## config.mk

```make
export PLATFORM = ihp-sg13g2
export DESIGN_NAME = ram_access_ctrl
export DESIGN_NICKNAME = d
export VERILOG_FILES = /design/src/rtl/ram_access_ctrl.sv
export SDC_FILE = /design/constraint.sdc
export NUM_CORES = 1
export LEC_CHECK = 0
export BUFFER_PORTS_ARGS = -buffer_cell sg13g2_buf_2
export CORE_UTILIZATION = 55
export CTS_BUF_LIST = sg13g2_buf_2 sg13g2_buf_4 sg13g2_buf_8
export DETAILED_ROUTE_END_ITERATION = 6
export PLACE_DENSITY = 0.94
export SYNTH_ARGS = -nofsm -noshare
export SYNTH_HDL_FRONTEND = slang
export SYNTH_SLANG_ARGS = --single-unit
```

## constraint.sdc

```tcl
create_clock -name i_clk -period 1.73 [get_ports i_clk]
set_input_delay 0.346 -clock i_clk [delete_from_list [all_inputs] [get_ports i_clk]]
set_output_delay 0.346 -clock i_clk [all_outputs]
set_load 0.1 [all_outputs]
```

## src/rtl/ram_access_ctrl.sv

```systemverilog
// Sequencer for a 256x8 asynchronous RAM: setup / strobe / hold phasing on a valid/ready request port.
// Optional write-verify read-back is enabled by defining RAM_ACCESS_CTRL_VERIFY_EN.
module ram_access_ctrl #(
  parameter int ADDR_WIDTH   = 8,
  parameter int DATA_WIDTH   = 8,
  parameter int SETUP_CYCLES = 1,
  parameter int PULSE_CYCLES = 2,
  parameter int HOLD_CYCLES  = 1
) (
  input  logic                  i_clk,
  input  logic                  i_nrst,
  input  logic                  i_reqValid,
  output logic                  o_reqReady,
  input  logic                  i_reqWrite,
  input  logic [ADDR_WIDTH-1:0] i_reqAddress,
  input  logic [DATA_WIDTH-1:0] i_reqWriteData,
  output logic                  o_rspValid,
  output logic [DATA_WIDTH-1:0] o_rspReadData,
  output logic [ADDR_WIDTH-1:0] o_ramAddress,
  output logic                  o_ramWriteEn,
  output logic [DATA_WIDTH-1:0] o_ramWriteData,
  input  logic [DATA_WIDTH-1:0] i_ramReadData,
  output logic                  o_ramNoe,
  output logic                  o_verifyError
);

  localparam int SP_MAX  = (SETUP_CYCLES > PULSE_CYCLES) ? SETUP_CYCLES : PULSE_CYCLES;
  localparam int CNT_MAX = (SP_MAX > HOLD_CYCLES) ? SP_MAX : HOLD_CYCLES;
  localparam int CNT_W   = (CNT_MAX > 1) ? $clog2(CNT_MAX) : 1;

  localparam logic [CNT_W-1:0] SETUP_RELOAD = CNT_W'(SETUP_CYCLES - 1);
  localparam logic [CNT_W-1:0] PULSE_RELOAD = CNT_W'(PULSE_CYCLES - 1);
  localparam logic [CNT_W-1:0] HOLD_RELOAD  = CNT_W'(HOLD_CYCLES - 1);

`ifdef RAM_ACCESS_CTRL_VERIFY_EN
  typedef enum logic [2:0] {IDLE, SETUP, STROBE, HOLD, VERIFY} state_t;
`else
  typedef enum logic [2:0] {IDLE, SETUP, STROBE, HOLD} state_t;
`endif

  state_t                  state_q, state_d;
  logic [CNT_W-1:0]        cnt_q, cnt_d;
  logic                    write_q, write_d;
  logic [ADDR_WIDTH-1:0]   addr_q, addr_d;
  logic [DATA_WIDTH-1:0]   wdata_q, wdata_d;
  logic [DATA_WIDTH-1:0]   rdata_q, rdata_d;
  logic                    rsp_valid_q, rsp_valid_d;
  logic                    we_q, we_d;
  logic                    noe_q, noe_d;
  logic                    verify_err_q, verify_err_d;
  logic                    phase_done;

  assign phase_done = (cnt_q == '0);

  always_comb begin
    state_d      = state_q;
    cnt_d        = phase_done ? cnt_q : cnt_q - CNT_W'(1);
    write_d      = write_q;
    addr_d       = addr_q;
    wdata_d      = wdata_q;
    rdata_d      = rdata_q;
    rsp_valid_d  = 1'b0;
    verify_err_d = verify_err_q;

    case (state_q)
      IDLE: begin
        if (i_reqValid) begin
          write_d = i_reqWrite;
          addr_d  = i_reqAddress;
          wdata_d = i_reqWriteData;
          state_d = SETUP;
          cnt_d   = SETUP_RELOAD;
        end
      end
      SETUP: begin
        if (phase_done) begin
          state_d = STROBE;
          cnt_d   = PULSE_RELOAD;
        end
      end
      STROBE: begin
        if (phase_done) begin
          if (!write_q) begin
            rdata_d = i_ramReadData;
          end
          state_d = HOLD;
          cnt_d   = HOLD_RELOAD;
        end
      end
      HOLD: begin
        if (phase_done) begin
`ifdef RAM_ACCESS_CTRL_VERIFY_EN
          if (write_q) begin
            state_d = VERIFY;
            cnt_d   = PULSE_RELOAD;
          end else begin
            state_d     = IDLE;
            rsp_valid_d = 1'b1;
          end
`else
          state_d     = IDLE;
          rsp_valid_d = 1'b1;
`endif
        end
      end
`ifdef RAM_ACCESS_CTRL_VERIFY_EN
      VERIFY: begin
        if (phase_done) begin
          if (i_ramReadData != wdata_q) begin
            verify_err_d = 1'b1;
          end
          state_d     = IDLE;
          rsp_valid_d = 1'b1;
        end
      end
`endif
      default: begin
        state_d = IDLE;
      end
    endcase

    // Pin strobes are registered from the next state so the RAM sees clean, glitch-free edges.
    we_d  = (state_d == STROBE) && write_d;
    noe_d = 1'b1;
    if (!write_d && ((state_d == SETUP) || (state_d == STROBE) || (state_d == HOLD))) begin
      noe_d = 1'b0;
    end
`ifdef RAM_ACCESS_CTRL_VERIFY_EN
    if (state_d == VERIFY) begin
      noe_d = 1'b0;
    end
`endif
  end

  always_ff @(posedge i_clk) begin
    if (!i_nrst) begin
      state_q      <= IDLE;
      cnt_q        <= '0;
      write_q      <= 1'b0;
      addr_q       <= '0;
      wdata_q      <= '0;
      rdata_q      <= '0;
      rsp_valid_q  <= 1'b0;
      we_q         <= 1'b0;
      noe_q        <= 1'b1;
      verify_err_q <= 1'b0;
    end else begin
      state_q      <= state_d;
      cnt_q        <= cnt_d;
      write_q      <= write_d;
      addr_q       <= addr_d;
      wdata_q      <= wdata_d;
      rdata_q      <= rdata_d;
      rsp_valid_q  <= rsp_valid_d;
      we_q         <= we_d;
      noe_q        <= noe_d;
      verify_err_q <= verify_err_d;
    end
  end

  assign o_reqReady     = (state_q == IDLE);
  assign o_rspValid     = rsp_valid_q;
  assign o_rspReadData  = rdata_q;
  assign o_ramAddress   = addr_q;
  assign o_ramWriteData = wdata_q;
  assign o_ramWriteEn   = we_q;
  assign o_ramNoe       = noe_q;
`ifdef RAM_ACCESS_CTRL_VERIFY_EN
  assign o_verifyError  = verify_err_q;
`else
  assign o_verifyError  = 1'b0;
`endif

endmodule
```

==> impl_metrics.env, run 1 <==
export IMPL_status="finished clean"
export IMPL_cts_root_buf="buf_2"
export IMPL_cpPeakStageDelay_ps=250
export IMPL_crit_type="flop to output port"
export IMPL_post_synth_instance_area_um2=2590
export IMPL_metal3_usage_pct=10.5
export IMPL_max_freq_ghz=0.847
export IMPL_drv_fanout=0
export IMPL_antenna_found_initial=0
export IMPL_power_density_nw_per_um2=528
export IMPL_row_count=17
export IMPL_finClkSkew_ps=8.77
export IMPL_gr_max_usage_layer="Metal2"
export IMPL_portBuffers=55
export IMPL_ctsHoldBuffers=0
export IMPL_metal4_usage_pct=0
export IMPL_fp_dieH_um=104
export IMPL_cp_max_fo=7
export IMPL_r2r_setup_slack_ps=640
export IMPL_tns_ps=0
export IMPL_endpoint="o_reqReady"
export IMPL_path_cells="nor2_1, buf_2"
export IMPL_synth_cells=145
export IMPL_layout_drive_gt1_share_pct=28.0
export IMPL_start_kind="flop"
export IMPL_cts_resized=0
export IMPL_fin_ws_ps=549
export IMPL_nWellTaps=0
export IMPL_grt_pass1_vias=1308
export IMPL_dp_hpwl_um=4240
export IMPL_cp_arrival_ps=830
export IMPL_core_area_um2=4380
export IMPL_start_util_pct=59.2
export IMPL_clock_sinks=31
export IMPL_cts_made_buffers=9
export IMPL_period_needed_ps=1180
export IMPL_critPathCaptureType="output port"
export IMPL_nets=268
export IMPL_startpoint="state_q[0]"
export IMPL_track_usage_pct=7.21
export IMPL_die_x_um=104
export IMPL_rsz0062_at_grt="false"
export IMPL_period_share_pct=68.2
export IMPL_ios=57
export IMPL_leakagePower_uw=0.0830
export IMPL_maxCapViolations=0
export IMPL_synth_area_per_cell_um2=17.9
export IMPL_min_path_type="input port to flop"
export IMPL_overflow=0
export IMPL_cts_tree="built"
export IMPL_ant_nets=0
export IMPL_place_gp_congestion=0.539
export IMPL_holdWs_ps=275
export IMPL_area_growth_synth_to_final_pct=28.3
export IMPL_use_metal2_pct=19.5
export IMPL_yosysSeqAreaShare_pct=58.5
export IMPL_mostFrequentLayoutCells="buf_2 (64), dfrbpq_1 (31), tiehi (31)"
export IMPL_irDropWorstVdd_uv=5630
export IMPL_clock_latency_ps=230
export IMPL_clk_pin_slew_ps=50
export IMPL_worst_path_max_delay_cell="buf_2"
export IMPL_wl_per_cell_um=22.0
export IMPL_dr_pass1_iters=4
export IMPL_rr_worst_depth=4
export IMPL_grt_max_degree=9
export IMPL_synth_seq_cells=31
export IMPL_place_ws_ps=621
export IMPL_r2r_start="state_q[0]"
export IMPL_avgViaCountPerCell=5.23
export IMPL_grt_first_pass_wirelength_um=8280
export IMPL_drc=0
export IMPL_mostFrequentLayoutCell="buf_2"
export IMPL_ys_types=24
export IMPL_drt_iter0_drc=130
export IMPL_drt_total_wl_um=5250
export IMPL_die_area_um2=10800
export IMPL_vias=1251
export IMPL_n_antenna_cell=0
export IMPL_cts_htree_levels=3
export IMPL_r2r_end="o_ramWriteEn"
export IMPL_worst_pin_slew_ps=228
export IMPL_max_slew_margin_pct=90.9
export IMPL_drv_slew=0
export IMPL_crit_required_ps=1380
export IMPL_yosysWarnings=1
export IMPL_setup_violations=0
export IMPL_postCtsSetupBuffers=0
export IMPL_hold_violations=0
export IMPL_clk_path_buf_depth=2
-- worst max-delay path, delay by kind of cell (launching register included) --
| family | cells | cell delay (ps) |
|---|---|---|
| AND/OR/NAND/NOR | 1 | 110 |
| buffers and inverters | 1 | 250 |
| flip-flops | 1 | 240 |
-- cell usage after synthesis (all sizes together) --
cell    number  area (um2)
and3         1        12.7
a221oi       1        14.5
nor4         1        10.9
or2          1        9.07
nand3       26         236
nand4        1        10.9
o21ai       25         227
nor3         2        18.1
nor2b        3        30.8
a21oi       26         236
tiehi        1        7.26
a22oi        1        10.8
buf         15         172
tielo        1        7.26
nor2         2        18.1
dfrbpq      31        1520
inv          3        18.1
nand2b       4        36.3
-- routing by layer --
metal | wire length (um) | part of all wire (%)
Metal4 | 112 | 2.1
Metal2 | 3000 | 57
Metal5 | 0 | 0
Metal3 | 2140 | 41
-- registers in the layout (all words and copies together) (netlist names) --
| register | count |
|---|---|
| cnt_q | 1 |
| o_ramWriteData | 8 |
| o_ramWriteEn | 1 |
| o_ramAddress | 8 |
| o_rspReadData | 8 |
| o_rspValid | 1 |
| state_q | 2 |
| write_q | 1 |
| o_ramNoe | 1 |
-- through the flow --
step | total power, uW | util (%) | instances | cell area [um2]
final | 1760 | 76.0 | 239 | 3330
after global routing | 1820 | 76.0 | 239 | 3330
after CTS | 1760 | 76.0 | 239 | 3330
after detailed placement | 1510 | 74.0 | 229 | 3240
after global placement | 1510 | 74.0 | 229 | 3240
after floorplan | 1430 | - | 175 | 2810
-- layout make-up --
type                    count  area (um2)
repair buffers             69         601
clock inverters             1        5.44
tie cells                  32         232
multi-input cells          94         871
inverters                   3        18.1
flip-flops and latches     31        1520
clock buffers               9        81.6
fillers                   202        1050
-- logic make-up (layout without fill, tap and decap cells) --
group	after synthesis	in the layout	share of synthesized area, %
other	2	32	0.559
flip-flops	31	31	58.5
AO/OA/AOI/OAI	53	53	18.8
AND/OR/NAND/NOR	41	41	14.8
buffers and inverters	18	82	7.34
-- power breakdown --
| group | total, uW | switching [uW] | internal [uW] |
|---|---|---|---|
| logic | 431 | 334 | 97.9 |
| registers | 1070 | 25.3 | 1050 |
| clock network | 253 | 150 | 103 |
-- worst min path at each step --
stage | startpoint | to | slack, ps | cells after the start
after global placement | o_ramAddress[0] | o_ramAddress[0] | 300 | 2
after floorplan | cnt_q | cnt_q | 280 | 1
final | i_nrst | o_ramNoe | 270 | 2
after global routing | i_nrst | o_ramNoe | 250 | 2
after detailed placement | o_rspReadData[4] | o_rspReadData[4] | 300 | 2
after CTS | i_nrst | o_ramNoe | 260 | 2
(Power assumes the default switching activity.)
==> inputs of run 2 (changes only) <==
Settings changed: ABC_AREA set to 1, CORE_UTILIZATION 55 to 46, PLACE_DENSITY 0.94 to 0.85.
Clock period 1.73 ns to 1.08 ns, I/O delays scaled along.
==> impl_metrics.env, run 2 <==
export IMPL_fin_cells=259
export IMPL_dp_hpwl_um=3930
export IMPL_clock_sinks=31
export IMPL_yosysSeqAreaShare_pct=60.0
export IMPL_die_area_um2=11900
export IMPL_synth_top_area_share_pct=60.0
export IMPL_portBuffers=55
export IMPL_dr_pass1_iters=4
export IMPL_leakagePower_uw=0.131
export IMPL_place_gp_congestion=0.497
export IMPL_grt_pass1_vias=1223
export IMPL_fin_util_pct=64.7
export IMPL_maxCapViolations=0
export IMPL_period_share_pct=92.3
export IMPL_core_area_um2=5310
export IMPL_nets=288
export IMPL_drv_slew=0
export IMPL_layout_drive_gt1_share_pct=27.0
export IMPL_setup_violations=0
export IMPL_synthFlopType="dfrbpq_1"
export IMPL_period_needed_ps=997
export IMPL_max_freq_ghz=1.00
export IMPL_avgViaCountPerCell=4.57
export IMPL_crit_required_ps=860
export IMPL_path_cells="nor2_2, buf_2"
export IMPL_yosysMostFrequentCell="dfrbpq_1"
export IMPL_cts_tree="built"
export IMPL_synth_seq_cells=31
export IMPL_ctsHoldBuffers=0
export IMPL_grt_max_degree=9
export IMPL_cts_htree_levels=3
export IMPL_irDropWorstVdd_uv=7490
export IMPL_start_util_pct=47.7
export IMPL_vias=1183
export IMPL_grt_first_pass_wirelength_um=7500
export IMPL_finClkSkew_ps=4.61
export IMPL_place_ws_ps=126
export IMPL_overflow=0
export IMPL_antenna_found_initial=0
export IMPL_yosysWarnings=1
export IMPL_cts_root_buf="buf_4"
export IMPL_drv_fanout=0
export IMPL_cts_resized=0
export IMPL_cp_arrival_ps=780
export IMPL_drt_iter0_drc=35
export IMPL_clk_pin_slew_ps=30
export IMPL_n_antenna_cell=0
export IMPL_holdWs_ps=188
export IMPL_power_density_nw_per_um2=984
export IMPL_synth_common_cells="dfrbpq_1 (31), inv_1 (29), nor2_1 (19), a21oi_1 (17), o21ai_1 (16)"
export IMPL_status="finished clean"
export IMPL_ant_nets=0
export IMPL_row_count=19
export IMPL_fp_dieH_um=109
export IMPL_worst_path_max_delay_cell="buf_2"
export IMPL_clk_path_buf_depth=2
export IMPL_area_growth_synth_to_final_pct=35.6
export IMPL_nWellTaps=0
export IMPL_synth_area_per_cell_um2=16.1
export IMPL_ios=57
export IMPL_mostFrequentLayoutCell="buf_2"
export IMPL_die_x_um=109
export IMPL_wl_per_cell_um=18.4
export IMPL_post_synth_instance_area_um2=2530
export IMPL_tns_ps=0
export IMPL_crit_type="flop to output port"
export IMPL_start_kind="flop"
export IMPL_fillers=298
export IMPL_synthTopCellsByArea="dfrbpq_1 (60%), inv_1 (6.2%), a21oi_1 (6.1%)"
export IMPL_yosysTopAreaCell="dfrbpq_1"
export IMPL_clock_latency_ps=210
export IMPL_postCtsSetupBuffers=0
export IMPL_worst_pin_slew_ps=223
export IMPL_drt_total_wl_um=4770
export IMPL_cp_max_fo=6
export IMPL_synth_cells=157
export IMPL_critPathCaptureType="output port"
export IMPL_max_slew_margin_pct=91.1
export IMPL_fin_ws_ps=83.4
export IMPL_cts_made_buffers=9
export IMPL_drc=0
export IMPL_post_place_cells=249
export IMPL_min_path_type="input port to flop"
export IMPL_cpPeakStageDelay_ps=240
export IMPL_track_usage_pct=5.80
export IMPL_hold_violations=0
export IMPL_rsz0062_at_grt="false"
export IMPL_mostFrequentLayoutCells="buf_2 (55), dfrbpq_1 (31), tiehi (31)"
export IMPL_ys_types=19
run 2: cell types whose count changed after synthesis, moves of 3 or more:
cell and change:
nand4_1 +7, inv_1 +27, buf_2 -3, nor2_1 +18
a21oi_1 -9, nand3_1 -24, nand2_1 +13, o21ai_1 -9
run 2: worst max-delay path: cells and delay by family (launching register included):
kind,cells,cell delay (ps)
buf+inv,1,240
flops,1,230
simple gates,1,100
run 2: per-layer routing:
| metal | global-route usage, % | vias to the layer above | share of wire (%) | routed length (um) |
|---|---|---|---|---|
| Metal1 | - | 693 | - | - |
| Metal2 | 16.9 | 482 | 61 | 2930 |
| Metal3 | 7.61 | 8 | 38 | 1800 |
| Metal4 | 0 | 0 | 0.73 | 35 |
| Metal5 | 0 | - | 0 | 0 |
run 2: stage by stage:
stage	instance area [um2]	power, uW
4_1_cts	3430	3410
3_5_place_dp	3300	2840
3_3_place_gp	3300	2830
5_1_grt	3430	3530
6_report	3430	3380
2_1_floorplan	2750	2620
run 2: layout make-up:
type                    count  area, um2  share of cell area [%]
flip-flops and latches     31       1520                    44.2
tie cells                  32        232                    6.76
multi-input cells          87        766                    22.3
clock inverters             1       5.44                   0.158
clock buffers               9        131                    3.80
inverters                  29        158                    4.60
repair buffers             70        624                    18.2
run 2: power breakdown:
group	internal [uW]	switching [uW]	total [uW]
combinational	222	775	997
clock	306	250	557
sequential	1770	58.3	1830
total	2300	1080	3380
run 2: worst paths after layout:
| kind | startpoint | endpoint | slack [ps] | cells past startpoint |
|---|---|---|---|---|
| setup / recovery | state_q[1] | o_reqReady | 80 | 2 |
| hold reg to reg | o_ramWriteData[6] | o_ramWriteData[6] | 290 | 2 |
| hold / removal | i_nrst | o_ramWriteData[1] | 190 | 3 |
| setup reg to reg | state_q[1] | o_ramWriteData[5] | 130 | 5 |
run 2: logic make-up after synthesis:
group	after synthesis	synth area share [%]
buffers and inverters	37	9.24
XOR/XNOR	2	1.15
AND/OR/NAND/NOR	52	17.3
AO/OA/AOI/OAI	33	11.8
other	2	0.573
flip-flops	31	60.0
==> inputs of run 3 (changes only) <==
Settings changed: CORE_UTILIZATION 46 to 44, CTS_BUF_LIST sg13g2_buf_2 sg13g2_buf_4 sg13g2_buf_8 to sg13g2_buf_8 sg13g2_buf_16, PLACE_DENSITY 0.85 to 0.82, SETUP_SLACK_MARGIN set to 0.3.
==> impl_metrics.env, run 3 (same netlist as run 2, synthesis figures left out) <==
export IMPL_dr_pass1_iters=4
export IMPL_nWellTaps=0
export IMPL_clk_pin_slew_ps=20
export IMPL_worst_pin_slew_ps=172
export IMPL_hold_violations=0
export IMPL_period_share_pct=80.4
export IMPL_start_kind="flop"
export IMPL_p_sw_uw=1180
export IMPL_swShare_pct=30.0
export IMPL_pwr_share_seq_pct=46.6
export IMPL_clock_latency_ps=160
export IMPL_vias=1232
export IMPL_leakagePower_uw=0.131
export IMPL_power_share_clock_pct=23.4
export IMPL_fillers=254
export IMPL_cts_made_buffers=9
export IMPL_cp_arrival_ps=900
export IMPL_fin_ws_ps=212
export IMPL_r2r_setup_slack_ps=210
export IMPL_status="finished clean"
export IMPL_wl_per_cell_um=19.1
export IMPL_track_usage_pct=6.06
export IMPL_drt_total_wl_um=5090
export IMPL_place_ws_ps=163
export IMPL_row_count=19
export IMPL_layout_drive_gt1_share_pct=30.8
export IMPL_start_util_pct=46.8
export IMPL_min_path_type="input port to flop"
export IMPL_cts_htree_levels=3
export IMPL_ctsHoldBuffers=0
export IMPL_die_x_um=111
export IMPL_finClkSkew_ps=2.36
export IMPL_maxCapViolations=0
export IMPL_clock_sinks=31
export IMPL_core_area_um2=5410
export IMPL_ant_nets=0
export IMPL_min_path_cells=3
export IMPL_critPathCaptureType="flop"
export IMPL_multiInputGateArea_um2=777
export IMPL_rsz0062_at_grt="true"
export IMPL_dp_hpwl_um=3880
export IMPL_area_growth_synth_to_final_pct=49.6
export IMPL_nets=295
export IMPL_ff_latch_area_um2=1520
export IMPL_antenna_found_initial=0
export IMPL_endpoint="o_ramWriteEn"
export IMPL_place_gp_congestion=0.466
export IMPL_drv_slew=0
export IMPL_comb_power_share_pct=30.0
export IMPL_grt_first_pass_wirelength_um=8110
export IMPL_drc=0
export IMPL_drt_iter0_drc=38
export IMPL_mostFrequentLayoutCells="tiehi (31), buf_2 (31), inv_1 (30)"
export IMPL_drv_fanout=0
export IMPL_grt_pass1_vias=1298
export IMPL_setup_violations=0
export IMPL_cts_root_buf="buf_8"
export IMPL_holdWs_ps=258
export IMPL_avgViaCountPerCell=4.63
export IMPL_ios=57
export IMPL_period_needed_ps=868
export IMPL_crit_required_ps=1120
export IMPL_overflow=0
export IMPL_crit_type="flop to flop"
export IMPL_clk_path_buf_depth=2
export IMPL_p_int_uw=2750
export IMPL_irDropWorstVdd_uv=5290
export IMPL_r2r_start="state_q[0]"
export IMPL_fin_util_pct=70.0
export IMPL_max_slew_margin_pct=93.1
export IMPL_cts_tree="built"
export IMPL_r2r_end="o_ramWriteEn"
export IMPL_power_density_nw_per_um2=1040
export IMPL_portBuffers=55
export IMPL_grt_max_degree=9
export IMPL_die_area_um2=12300
export IMPL_cp_max_fo=3
export IMPL_rr_worst_depth=7
export IMPL_n_antenna_cell=0
export IMPL_startpoint="state_q[0]"
export IMPL_fp_dieH_um=111
export IMPL_max_freq_ghz=1.15
==> run 3: area by class of cell <==
cell class | count | share of cell area (%)
clock buffers | 9 | 5.60
tie cells | 32 | 6.13
flip-flops and latches | 31 | 40.2
inverters | 29 | 4.16
clock inverters | 1 | 0.144
repair buffers | 77 | 23.3
multi-input cells | 87 | 20.5
==> run 3: per-stage QoR <==
stage	instance area (um2)	cells	total power, uW	TNS (ps)
finish	3790	266	3930	0
global route	3790	266	4090	0
CTS	3740	264	3920	0
detailed placement	3260	246	2830	0
global placement	3260	246	2820	0
floorplan	2750	187	2620	-424
==> run 3: worst min-delay path by stage <==
stage / from / to
4_1_cts: i_reqWriteData[1] / o_ramWriteData[1]
3_3_place_gp: o_ramWriteData[1] / o_ramWriteData[1]
2_1_floorplan: state_q[1] / o_rspValid
3_5_place_dp: o_ramAddress[3] / o_ramAddress[3]
5_1_grt: i_reqWriteData[1] / o_ramWriteData[1]
6_report: i_reqAddress[0] / o_ramAddress[0]
==> run 3: power groups by stage <==
stage	logic [uW]	clock network, uW	registers [uW]
global route	1250	998	1850
detailed placement	992	0	1840
CTS	1150	938	1840
floorplan	310	0	2310
finish	1180	920	1830
global placement	984	0	1840
==> run 3: worst max-delay path, cell delays in order (launching register included) <==
cell      delay [ps]
dfrbpq_2         200
nor2_2            60
nand2_2           50
buf_2            100
nand2_1          110
nor2b_2           90
nand2_1           80
nor2_1            70
==> run 3: repair_timing <==
item,in CTS,in global routing
endpoints found under the setup margin,47,33
pin swaps,4,5
setup buffers,8,2
resized for setup,39,7
gates cloned,0,0
==> run 3: metal layers <==
metal   vias to the layer above  share of wire [%]  wire (um)  global-route usage [%]
Metal1                      705                  -          -                       -
Metal2                      519                 64       3260                    17.4
Metal3                        8                 36       1810                    8.04
Metal4                        0               0.43         22                       0
Metal5                        -                  0          0                       0
